File: src/rtl/uart_pkg.sv
// Shared UART definitions: parity modes, receiver FSM states and the
// baud divider computation used by both the RX and TX paths.
package uart_pkg;

  localparam int PAR_NONE = 0;
  localparam int PAR_ODD  = 1;
  localparam int PAR_EVEN = 2;

  typedef enum logic [2:0] {
    S_IDLE,
    S_START,
    S_DATA,
    S_PARITY,
    S_STOP,
    S_BRKWAIT
  } rx_state_t;

  // Clocks per oversample tick, truncated.
  function automatic int calc_div(input int clock_rate, input int baud_rate,
                                  input int oversample);
    return clock_rate / (baud_rate * oversample);
  endfunction

endpackage

File: src/rtl/uart_baud_tick.sv
// Oversample tick generator: one-clk pulse every DIV clocks, with a
// synchronous restart so the tick phase can be aligned to a start edge.
module uart_baud_tick #(
  parameter int DIV = 78
) (
  input  logic clk,
  input  logic rst,
  input  logic i_restart,
  output logic o_tick
);

  localparam int CW = (DIV > 1) ? $clog2(DIV) : 1;

  logic [CW-1:0] r_cnt;
  logic          w_wrap;

  assign w_wrap = (r_cnt == CW'(DIV - 1));

  // Divider counter; restart and reset both return it to zero.
  always_ff @(posedge clk) begin
    if (rst || i_restart) r_cnt <= '0;
    else if (w_wrap)      r_cnt <= '0;
    else                  r_cnt <= r_cnt + 1'b1;
  end

  assign o_tick = w_wrap && !i_restart;

endmodule

File: src/rtl/uart_rx_param.sv
// Parametrised UART receiver: 2-flop synchroniser, oversampled 3-sample
// majority vote at bit centre, optional parity, 1 or 2 stop bits, and
// break detection with a wait for the line to return high.
module uart_rx_param
  import uart_pkg::*;
#(
  parameter int CLOCK_RATE = 12000000,
  parameter int BAUD_RATE  = 9600,
  parameter int DATA_BITS  = 8,
  parameter int PARITY     = 0,
  parameter int STOP_BITS  = 1,
  parameter int OVERSAMPLE = 16
) (
  input  logic                 clk,
  input  logic                 rst,
  input  logic                 rxEn,
  input  logic                 rxIn,
  output logic                 rxBusy,
  output logic                 rxDone,
  output logic                 rxErr,
  output logic                 rxParityErr,
  output logic                 rxBreak,
  output logic [DATA_BITS-1:0] rxOut
);

  localparam int DIV = calc_div(CLOCK_RATE, BAUD_RATE, OVERSAMPLE);
  localparam int TW  = $clog2(OVERSAMPLE);

  // Handshake: rxDone is a single-clk valid strobe with no ready; rxOut and
  // the error flags are stable from that clk until the next accepted start.

  rx_state_t              r_state, w_next;
  logic                   r_sync1, r_sync2, r_prev;
  logic [TW-1:0]          r_tick_cnt;
  logic [3:0]             r_bit_cnt;
  logic                   r_s0, r_s1;
  logic [DATA_BITS-1:0]   r_shift, r_out;
  logic                   r_par_flag, r_frm_flag, r_par_lo, r_stop0_lo;
  logic                   r_done, r_err, r_perr, r_brk;

  logic w_rx, w_edge, w_tick, w_start_take, w_maj;
  logic w_samp0, w_samp1, w_decide, w_bit_end;
  logic w_last_data, w_last_stop, w_stop0_lo, w_break, w_complete, w_par_exp;

  assign w_rx         = r_sync2;
  assign w_edge       = r_prev && !r_sync2;
  assign w_start_take = (r_state == S_IDLE) && rxEn && w_edge;
  assign w_samp0      = w_tick && (r_tick_cnt == TW'(OVERSAMPLE / 2 - 1));
  assign w_samp1      = w_tick && (r_tick_cnt == TW'(OVERSAMPLE / 2));
  assign w_decide     = w_tick && (r_tick_cnt == TW'(OVERSAMPLE / 2 + 1));
  assign w_bit_end    = w_tick && (r_tick_cnt == TW'(OVERSAMPLE - 1));
  assign w_maj        = (r_s0 & r_s1) | (r_s0 & w_rx) | (r_s1 & w_rx);
  assign w_last_data  = (r_bit_cnt == 4'(DATA_BITS - 1));
  assign w_last_stop  = (r_bit_cnt == 4'(STOP_BITS - 1));
  assign w_stop0_lo   = (r_bit_cnt == 4'd0) ? !w_maj : r_stop0_lo;
  assign w_break      = (r_shift == '0) && ((PARITY == PAR_NONE) || r_par_lo) && w_stop0_lo;
  assign w_complete   = rxEn && (r_state == S_STOP) && w_decide && w_last_stop;
  assign w_par_exp    = (^r_shift) ^ (PARITY == PAR_ODD);

  uart_baud_tick #(.DIV(DIV)) u_tick (
    .clk      (clk),
    .rst      (rst),
    .i_restart(w_start_take),
    .o_tick   (w_tick)
  );

  // Synchroniser plus one history flop for falling-edge detection; resets
  // low so a start needs a high to have been seen first.
  always_ff @(posedge clk) begin
    if (rst) begin
      r_sync1 <= 1'b0;
      r_sync2 <= 1'b0;
      r_prev  <= 1'b0;
    end else begin
      r_sync1 <= rxIn;
      r_sync2 <= r_sync1;
      r_prev  <= r_sync2;
    end
  end

  // FSM state register.
  always_ff @(posedge clk) begin
    if (rst) r_state <= S_IDLE;
    else     r_state <= w_next;
  end

  // Next-state logic; disabling the receiver always returns to IDLE.
  always_comb begin
    w_next = r_state;
    if (!rxEn) begin
      w_next = S_IDLE;
    end else begin
      case (r_state)
        S_IDLE:    if (w_edge) w_next = S_START;
        S_START:   if (w_decide && w_maj) w_next = S_IDLE;
                   else if (w_bit_end) w_next = S_DATA;
        S_DATA:    if (w_bit_end && w_last_data)
                     w_next = (PARITY == PAR_NONE) ? S_STOP : S_PARITY;
        S_PARITY:  if (w_bit_end) w_next = S_STOP;
        S_STOP:    if (w_decide && w_last_stop) w_next = w_break ? S_BRKWAIT : S_IDLE;
        S_BRKWAIT: if (w_tick && w_rx && (r_tick_cnt == TW'(OVERSAMPLE - 1))) w_next = S_IDLE;
        default:   w_next = S_IDLE;
      endcase
    end
  end

  // Datapath: tick/bit counters, majority samples, shift register and flags.
  always_ff @(posedge clk) begin
    if (rst) begin
      r_tick_cnt <= '0;
      r_bit_cnt  <= '0;
      r_s0       <= 1'b0;
      r_s1       <= 1'b0;
      r_shift    <= '0;
      r_out      <= '0;
      r_par_flag <= 1'b0;
      r_frm_flag <= 1'b0;
      r_par_lo   <= 1'b0;
      r_stop0_lo <= 1'b0;
      r_done     <= 1'b0;
      r_err      <= 1'b0;
      r_perr     <= 1'b0;
      r_brk      <= 1'b0;
    end else begin
      r_done <= 1'b0;
      if (w_start_take) begin
        r_tick_cnt <= '0;
        r_bit_cnt  <= '0;
        r_par_flag <= 1'b0;
        r_frm_flag <= 1'b0;
        r_par_lo   <= 1'b0;
        r_stop0_lo <= 1'b0;
        r_err      <= 1'b0;
        r_perr     <= 1'b0;
        r_brk      <= 1'b0;
      end else if (rxEn) begin
        if (r_state == S_BRKWAIT) begin
          if (!w_rx)       r_tick_cnt <= '0;
          else if (w_tick) r_tick_cnt <= r_tick_cnt + 1'b1;
        end else if ((r_state != S_IDLE) && w_tick) begin
          r_tick_cnt <= w_bit_end ? '0 : r_tick_cnt + 1'b1;
        end
        if (w_samp0) r_s0 <= w_rx;
        if (w_samp1) r_s1 <= w_rx;
        if (w_bit_end) begin
          if (r_state == S_DATA)      r_bit_cnt <= w_last_data ? 4'd0 : r_bit_cnt + 4'd1;
          else if (r_state == S_STOP) r_bit_cnt <= r_bit_cnt + 4'd1;
        end
        if (w_decide) begin
          case (r_state)
            S_DATA:   r_shift <= {w_maj, r_shift[DATA_BITS-1:1]};
            S_PARITY: begin
              r_par_lo <= !w_maj;
              if (w_maj != w_par_exp) r_par_flag <= 1'b1;
            end
            S_STOP: begin
              if (!w_maj) r_frm_flag <= 1'b1;
              if (r_bit_cnt == 4'd0) r_stop0_lo <= !w_maj;
            end
            default: ;
          endcase
        end
        if (w_complete) begin
          r_done     <= 1'b1;
          r_out      <= w_break ? '0 : r_shift;
          r_err      <= r_frm_flag | !w_maj | w_break;
          r_perr     <= r_par_flag;
          r_brk      <= w_break;
          r_tick_cnt <= '0;
        end
      end
    end
  end

  assign rxBusy      = (r_state == S_START) || (r_state == S_DATA) ||
                       (r_state == S_PARITY) || (r_state == S_STOP);
  assign rxDone      = r_done;
  assign rxErr       = r_err;
  assign rxParityErr = r_perr;
  assign rxBreak     = r_brk;
  assign rxOut       = r_out;

endmodule

File: config.mk
export PLATFORM = ihp-sg13g2
export DESIGN_NAME = uart_rx_param
export DESIGN_NICKNAME = d
export VERILOG_FILES = /design/src/rtl/uart_pkg.sv /design/src/rtl/uart_baud_tick.sv /design/src/rtl/uart_rx_param.sv
export SDC_FILE = /design/constraint.sdc
export NUM_CORES = 1
export LEC_CHECK = 0
export BUFFER_PORTS_ARGS = -buffer_cell sg13g2_buf_2
export CORE_MARGIN = 20
export CORE_UTILIZATION = 38
export CTS_CLUSTER_SIZE = 5
export DETAILED_ROUTE_END_ITERATION = 16
export RECOVER_POWER = 25
export SKIP_CTS_REPAIR_TIMING = 1
export SYNTH_ARGS = -nofsm -noshare
export SYNTH_HDL_FRONTEND = slang
export SYNTH_SLANG_ARGS = --single-unit
File: constraint.sdc
create_clock -name clk -period 2.3 [get_ports clk]
set_clock_uncertainty 0.2 [all_clocks]
set_input_delay 0.46 -clock clk [delete_from_list [all_inputs] [get_ports clk]]
set_output_delay 0.46 -clock clk [all_outputs]
set_load 0.05 [all_outputs]
==> impl_metrics.tcl, run 1 <==
set metrics [dict create \
    outcome "finished clean" \
    coreArea_sq_um 10800 \
    ir_drop_v 0.00588 \
    grt-ovfl-total 0 \
    ys_types 32 \
    cp_max_fo 6 \
    gp_congestion 0.477 \
    final_nets 341 \
    final_core_util 0.451 \
    htreeDepth 3 \
    ys_warn_count 1 \
    cts_tree "done" \
    r2r_setup_slack_ps 570 \
    synth_seq_cells 46 \
    fanout_violations 0 \
    cp_slowest_cell "nor4_1" \
    drive_gt1_frac 0.0564 \
    slew_viol_final 0 \
    dp.final_hpwl_mm 5.11 \
    vias 1908 \
    path_class "reg -> reg" \
    crit_required_ps 2220 \
    cts_buffer_depth 2 \
    maxCapViolCount 0 \
    wl_mm 6.59 \
    hold_depth 1 \
    arrival_ps 1650 \
    synth_area_sq_um 4310 \
    drt_iter0_drc 104 \
    timing.final.crit_share 0.752 \
    max_freq_ghz 0.578 \
    power.density_nw_per_um2 300 \
    reg2reg_depth 5 \
    cts_sinks 46 \
    cellLeakagePower_nw 386 \
    clkLatencyLatePin_ps 230 \
    wl_per_cell_um 19.6 \
    finalCriticalPeriod_ps 1730 \
    holdCritStartpoint "r_sync1$_SDFF_PP0_" \
    layout_common_cells "nand2_1, dfrbpq_1, tiehi, a21oi_1, nor2_1" \
    yosysTopAreaCell "dfrbpq_1" \
    n_tap_cell 0 \
    syn_inst 267 \
    initial_core_util 0.398 \
    synth_area_leaders "dfrbpq_1, nand2_1, a21oi_1, nor2_1, xnor2_1" \
    grt.total_usage 0.0454 \
    drc 0 \
    yosys.area.top_type_share 0.523 \
    die_width_um 146 \
    avgSynthCellArea_sq_um 16.1 \
    timing.rr.end "r_state[0]$_SDFFE_PP0P_" \
    port_buffers 16 \
    cp-start-kind "register" \
    end_kind "register" \
    antenna_left 0 \
    io_pins 17 \
    final_hold_viol_count 0 \
    grt_pass1_vias 1942 \
    first_pass_iters 4 \
    path_cells "nor4_1 > nand3_1 > a221oi_1 > mux2_2 > nor2b_1" \
    grt_pass1_wl_mm 11.2 \
    diodes 0 \
    seq_area_frac_synth 0.523 \
    hold_class "reg -> reg" \
    vias_per_cell 5.66 \
    r2r-start "r_bit_cnt[0]$_SDFFE_PP0P_" \
    rows 27 \
    tns_ps 0 \
    antenna_found_initial 0 \
    cts_buffers 9 \
    die_h_um 146 \
    cpPeakStageDelay_ps 350 \
    rsz0062_at_grt "no" \
    clockRootBuffer "buf_4" \
    worstMarginPinSlew_ps 430 \
    slew-limit-headroom 0.829 \
    syn2layout_area_growth_pct 13.3 \
    path_clk_slew_ps 50 \
    holdPathEnd "r_sync2$_SDFF_PP0_" \
    setup_viol_count_final 0 \
    ys.flop_type "dfrbpq_1" \
    dieArea_sq_um 21500 \
    grt_max_degree 9 \
]
## layer usage
layer,global-route usage,vias up,wire [um]
Metal5,0,-,0
Metal4,0,0,259
Metal3,0.0734,40,3080
Metal2,0.113,841,3250
Metal1,-,1027,-
## cells in the mapped netlist (all sizes together), types with 2 or more instances
cell / count
dfrbpq: 46
nand2: 46
a21oi: 31
nor2: 27
buf: 12
nor2b: 11
xnor2: 11
inv: 9
nand2b: 9
nand3: 9
nand4: 7
nor4: 7
o21ai: 7
xor2: 7
and2: 6
mux2: 4
nor3: 4
and4: 3
a22oi: 2
and3: 2
or3: 2
## cell type report
| type | instances | area [sq um] |
|---|---|---|
| clock buffers | 9 | 131 |
| clock inverters | 2 | 10.9 |
| fillers | 663 | 5940 |
| inverters | 9 | 49.0 |
| multi-input cells | 199 | 1910 |
| flip-flops and latches | 46 | 2250 |
| tie cells | 46 | 334 |
| repair buffers | 26 | 198 |
## worst max-delay path: cells and delay by family, from the launching register on
kind	cells	cell delay, ps
multiplexers	1	250
flip-flops	1	230
AO/OA/AOI/OAI	1	340
AND/OR/NAND/NOR	3	590
## how the worst max path moves through the flow
stage	startpoint	end	slack (ps)
5_1_grt	r_bit_cnt[0]$_SDFFE_PP0P_	r_state[0]$_SDFFE_PP0P_	470
6_report	r_bit_cnt[0]$_SDFFE_PP0P_	r_state[0]$_SDFFE_PP0P_	570
3_5_place_dp	rxEn	r_shift[1]$_SDFFE_PP0P_	470
3_3_place_gp	rxEn	r_state[0]$_SDFFE_PP0P_	520
4_1_cts	r_state[1]$_SDFFE_PP0P_	rxBusy	580
2_1_floorplan	rxEn	r_state[1]$_SDFFE_PP0P_	640
## logic make-up after synthesis
kind of cell / after synthesis / share of synthesized area
flip-flops: 46 / 0.523
buffers and inverters: 21 / 0.0328
multiplexers: 4 / 0.0173
AND/OR/NAND/NOR: 135 / 0.273
XOR/XNOR: 18 / 0.0606
other: 1 / 0.00168
AO/OA/AOI/OAI: 42 / 0.0914
## flip-flops by register name, summed over array words and instances (netlist names)
register and flops:
r_state 3, r_sync1 1, r_tick_cnt 4, r_bit_cnt 4, rxDone 1, r_sync2 1
r_frm_flag 1, rxErr 1, rxBreak 1, r_s1 1, r_s0 1, r_prev 1
rxParityErr 1, rxOut 8, r_stop0_lo 1, u_tick.r_cnt 7, r_par_flag 1, r_shift 8
## power by group
part | internal [W] | total (W) | switching (W)
registers | 0.00109 | 0.00109 | 0.00000469
logic | 0.0000165 | 0.0000481 | 0.0000316
clock network | 0.000147 | 0.000324 | 0.000177
total | 0.00125 | 0.00146 | 0.000214
## through the flow
step | setup WS (ps) | area (sq um) | power (W) | std cells | hold WS, ps
finish | 570 | 4880 | 0.00146 | 337 | 69.7
detailed placement | 469 | 4760 | 0.00115 | 326 | 62.3
global route | 468 | 4880 | 0.00151 | 337 | 91.9
global placement | 518 | 4760 | 0.00115 | 326 | 58.6
floorplan | 638 | 4640 | 0.00114 | 312 | 46.4
CTS | 578 | 4900 | 0.00147 | 337 | 77.1
No activity file was read; power rests on OpenSTA's default activity.
==> inputs of run 2 (changes only) <==
==> constraint.sdc (replaced) <==
create_clock -name clk -period 1.5 [get_ports clk]
set_clock_uncertainty 0.2 [all_clocks]
set_input_delay 0.3 -clock clk [delete_from_list [all_inputs] [get_ports clk]]
set_output_delay 0.3 -clock clk [all_outputs]
set_load 0.05 [all_outputs]
==> run 2 against run 1 <==
Effect of this change: the run now ends with setup timing unresolved; total power grew 55%; first-iteration DRC count grew 6.7%; die area is the same; non-clock buffer count grew 50; cell count grew 15%; sequential share of layout area shrank 5.1 points; global-route usage grew 0.28 points; critical path type unchanged; highest routed layer is now Metal5; largest cell class unchanged.
==> impl_metrics.tcl, run 2 (synthesis results as in run 1) <==
set metrics [dict create \
    grt.total_usage 0.0482 \
    drt_iter0_drc 111 \
    drc 0 \
    cp_max_fo 5 \
    power_w 0.00226 \
    initial_core_util 0.398 \
    cts_tree "done" \
    timing.rr.end "r_state[0]$_SDFFE_PP0P_" \
    path_delay_family "simple AND/OR/NAND/NOR gates" \
    maxCapViolCount 0 \
    path_buf_inv 1 \
    holdCritStartpoint "rxIn" \
    die_h_um 146 \
    crit_required_ps 1420 \
    path_cells "nand3b_1 > nor3_2 > nand3_1 > a221oi_1 > buf_2 > mux2_2 > nor2b_1" \
    die_width_um 146 \
    cpPeakStageDelay_ps 190 \
    outcome "complete, but fails checks" \
    hold_class "in -> reg" \
    slew_viol_final 0 \
    cts_buffers 9 \
    timing.final.crit_share 1.00 \
    seqCellArea_sq_um 2260 \
    wl_per_cell_um 19.5 \
    grt_pass1_wl_mm 11.7 \
    diodes 0 \
    clockRootBuffer "buf_4" \
    io_pins 17 \
    finalCriticalPeriod_ps 1510 \
    grt_pass1_vias 2111 \
    slew-limit-headroom 0.908 \
    violations "setup timing" \
    layout_common_cells "buf_1, tiehi, dfrbpq_1, nand2_1, nor2_1" \
    grt-ovfl-total 0 \
    fill_cells 652 \
    arrival_ps 1420 \
    wl_mm 7.53 \
    setup_viol_count_final 1 \
    clkLatencyLatePin_ps 240 \
    antenna_found_initial 0 \
    syn2layout_area_growth_pct 28.0 \
    rsz0062_at_grt "yes" \
    end_kind "register" \
    dp.final_hpwl_mm 5.54 \
    gp_congestion 0.472 \
    ir_drop_v 0.00525 \
    vias 2067 \
    fanout_violations 0 \
    drive_gt1_frac 0.186 \
    htreeDepth 3 \
    final_hold_viol_count 0 \
    setup_slack_ps -7.12 \
    r2r-start "u_tick.r_cnt[5]$_SDFF_PP0_" \
    pre_cts_ws_ps 5.17 \
    dpl_cell_area_sq_um 5060 \
    power.density_nw_per_um2 411 \
    worstMarginPinSlew_ps 230 \
    reg2reg_depth 7 \
    hold_depth 2 \
    path_clk_slew_ps 50 \
    grt_max_degree 9 \
    final_common_cell "buf_1" \
    cts_buffer_depth 2 \
    n_tap_cell 0 \
    multi_input_area_sq_um 2080 \
    dieArea_sq_um 21500 \
    port_buffers 16 \
    antenna_left 0 \
    vias_per_cell 5.34 \
    cellLeakagePower_nw 351 \
    rows 27 \
    first_pass_iters 4 \
    cts_sinks 46 \
    stdcell_area_sq_um 5510 \
    max_freq_ghz 0.664 \
    cp-start-kind "register" \
    cp_slowest_cell "dfrbpq_2" \
    coreArea_sq_um 10800 \
    holdPathEnd "r_sync1$_SDFF_PP0_" \
    final_nets 391 \
    r2r_setup_slack_ps -7 \
    path_class "reg -> reg" \
]
[run 2: metrics by stage]
stage	hold slack, ps	std cells	util	TNS [ps]
after floorplan	46.4	312	-	0
after global placement	61.7	365	0.467	0
after detailed placement	61.7	365	0.467	0
after CTS	-9.62	376	0.480	-97.3
after global routing	2.63	387	0.509	-705
final	18.9	387	0.509	-7.12
[run 2: report_power, final]
group | internal, W | total [W] | switching [W]
sequential | 0.00167 | 0.00167 | 0.00000501
combinational | 0.0000354 | 0.0000923 | 0.0000568
clock | 0.000225 | 0.000500 | 0.000275
total | 0.00193 | 0.00226 | 0.000337
[run 2: cell type report]
cell class / count / area share
multi-input combinational: 199 / 0.376
timing repair buffer: 76 / 0.118
clock buffer: 9 / 0.0237
sequential: 46 / 0.411
clock inverter: 2 / 0.00197
tie: 46 / 0.0605
inverter: 9 / 0.00888
[run 2: worst max-delay path by stage]
stage / from / endpoint / slack [ps] / depth (start not counted)
2_1_floorplan: rxEn / r_state[1]$_SDFFE_PP0P_ / 10 / 6
3_3_place_gp: rxEn / r_tick_cnt[0]$_SDFFE_PP0P_ / 30 / 6
3_5_place_dp: u_tick.r_cnt[5]$_SDFF_PP0_ / r_state[0]$_SDFFE_PP0P_ / 5 / 7
4_1_cts: r_state[1]$_SDFFE_PP0P_ / rxBusy / -70 / 5
5_1_grt: u_tick.r_cnt[5]$_SDFF_PP0_ / r_state[0]$_SDFFE_PP0P_ / -80 / 7
6_report: u_tick.r_cnt[5]$_SDFF_PP0_ / r_state[0]$_SDFFE_PP0P_ / -7 / 7
[run 2: routing by layer]
layer	routed length, um	GRT usage	share of wire	vias to the layer above
Metal5	16	0	0.0021	-
Metal4	115	0	0.015	4
Metal3	3420	0.0814	0.45	33
Metal2	3980	0.115	0.53	903
Metal1	-	-	-	1127
==> inputs of run 3 (changes only) <==
==> constraint.sdc (replaced) <==
create_clock -name clk -period 1.85 [get_ports clk]
set_clock_uncertainty 0.2 [all_clocks]
set_input_delay 0.37 -clock clk [delete_from_list [all_inputs] [get_ports clk]]
set_output_delay 0.37 -clock clk [all_outputs]
set_load 0.05 [all_outputs]
==> run 3 against run 2 <==
Effect of this change: the flow now finishes without violations; register-to-register slack better by 230 ps; wire length down 11%; die area unchanged; critical path type unchanged; critical endpoint unchanged; largest cell class unchanged; total power down 20%; sequential cell count did not move; worst setup slack better by 230 ps.
==> impl_metrics.tcl, run 3 (synthesis results as in run 1) <==
set metrics [dict create \
    die_width_um 146 \
    drc 0 \
    end_kind "register" \
    grt_pass1_wl_mm 10.9 \
    timing.final.crit_share 0.882 \
    gp_congestion 0.474 \
    setup_viol_count_final 0 \
    tns_ps 0 \
    path_cells "nor2b_1 > and2_1 > nand4_1 > a221oi_1 > mux2_2 > nor2b_1" \
    final_nets 342 \
    ir_drop_v 0.00395 \
    antenna_found_initial 0 \
    cellLeakagePower_nw 380 \
    grt-ovfl-total 0 \
    hold_class "reg -> reg" \
    dieArea_sq_um 21500 \
    cpPeakStageDelay_ps 330 \
    rows 27 \
    finalCriticalPeriod_ps 1630 \
    die_h_um 146 \
    n_tap_cell 0 \
    first_pass_iters 4 \
    grt_pass1_vias 1967 \
    drive_gt1_frac 0.0562 \
    fill_cells 674 \
    maxCapViolCount 0 \
    cts_sinks 46 \
    vias 1885 \
    rsz0062_at_grt "no" \
    grt.total_usage 0.0442 \
    crit_required_ps 1770 \
    outcome "finished clean" \
    max_freq_ghz 0.613 \
    htreeDepth 3 \
    wl_mm 6.72 \
    antenna_left 0 \
    path_clk_slew_ps 50 \
    diodes 0 \
    slew_viol_final 0 \
    drt_iter0_drc 119 \
    path_buf_inv 0 \
    arrival_ps 1550 \
    io_pins 17 \
    wl_per_cell_um 19.9 \
    port_buffers 16 \
    cp_max_fo 7 \
    path_class "reg -> reg" \
    fanout_violations 0 \
    layout_common_cells "nand2_1, dfrbpq_1, tiehi, a21oi_1, nor2_1" \
    critPathMostFrequentCell "nor2b_1" \
    power.density_nw_per_um2 371 \
    clkLatencyLatePin_ps 230 \
    path_delay_family "simple AND/OR/NAND/NOR gates" \
    final_hold_viol_count 0 \
    cp_slowest_cell "a221oi_1" \
    grt_max_degree 9 \
    cts_buffer_depth 2 \
    stdcell_area_sq_um 4890 \
    cp-start-kind "register" \
    dpl_cell_area_sq_um 4770 \
    coreArea_sq_um 10800 \
    worstMarginPinSlew_ps 313 \
    slew-limit-headroom 0.875 \
    cts_tree "done" \
    vias_per_cell 5.58 \
    clockRootBuffer "buf_4" \
    syn2layout_area_growth_pct 13.5 \
    initial_core_util 0.398 \
    dp.final_hpwl_mm 5.14 \
    cts_buffers 9 \
]
[run 3: cell count changes in the layout (fill, tap and decap cells not counted), moves of 3 or more]
cell      before  now
a21oi_2       12    0
nand2_1       34   46
dfrbpq_1      40   46
nor4_2         4    1
nor4_1         3    6
buf_8          4    0
buf_1         58   22
a21oi_1       19   31
buf_2         13    5
nand2_2       12    0
dfrbpq_2       6    0
[run 3: power by group]
part	total, W	internal (W)	switching (W)
Clock	0.000397	0.000182	0.000215
Sequential	0.00136	0.00135	0.00000556
Combinational	0.0000601	0.0000202	0.0000398
Total	0.00181	0.00155	0.000260
[run 3: worst paths after layout]
kind,from,end,slack [ps],cells past startpoint
hold / removal,r_sync1$_SDFF_PP0_,r_sync2$_SDFF_PP0_,70,1
setup / recovery,r_tick_cnt[0]$_SDFFE_PP0P_,r_state[0]$_SDFFE_PP0P_,220,6
hold reg to reg,r_sync1$_SDFF_PP0_,r_sync2$_SDFF_PP0_,70,1
setup reg to reg,r_tick_cnt[0]$_SDFFE_PP0P_,r_state[0]$_SDFFE_PP0P_,220,6
[run 3: worst reg2reg max path, stage by stage, from the launching register on]
cell	delay [ps]
dfrbpq_1	250
nor2b_1	150
and2_1	170
nand4_1	130
a221oi_1	330
mux2_2	250
nor2b_1	50
[run 3: area by class of cell]
cell class | count | area (sq um) | area share
flip-flops and latches | 46 | 2250 | 0.461
inverters | 9 | 49.0 | 0.0100
multi-input cells | 199 | 1910 | 0.390
tie cells | 46 | 334 | 0.0683
repair buffers | 27 | 205 | 0.0419
clock buffers | 9 | 131 | 0.0267
clock inverters | 2 | 10.9 | 0.00223
[run 3: metal layers]
metal   wire, um  share of wire  vias up  global-route usage
Metal4       127          0.019        0                   0
Metal2      3370           0.50      828               0.104
Metal5         0              0        -                   0
Metal1         -              -     1031                   -
Metal3      3230           0.48       26              0.0759
[run 3: stage by stage]
step                      hold slack [ps]  worst slack, ps  utilization  std cells  total power, W
after floorplan                      46.4              278            -        312         0.00142
after global placement               59.8              239        0.441        327         0.00143
after detailed placement             60.5              219        0.441        327         0.00143
after CTS                            71.8              224        0.454        338         0.00183
after global routing                 69.3              106        0.452        338         0.00187
final                                67.8              218        0.452        338         0.00181
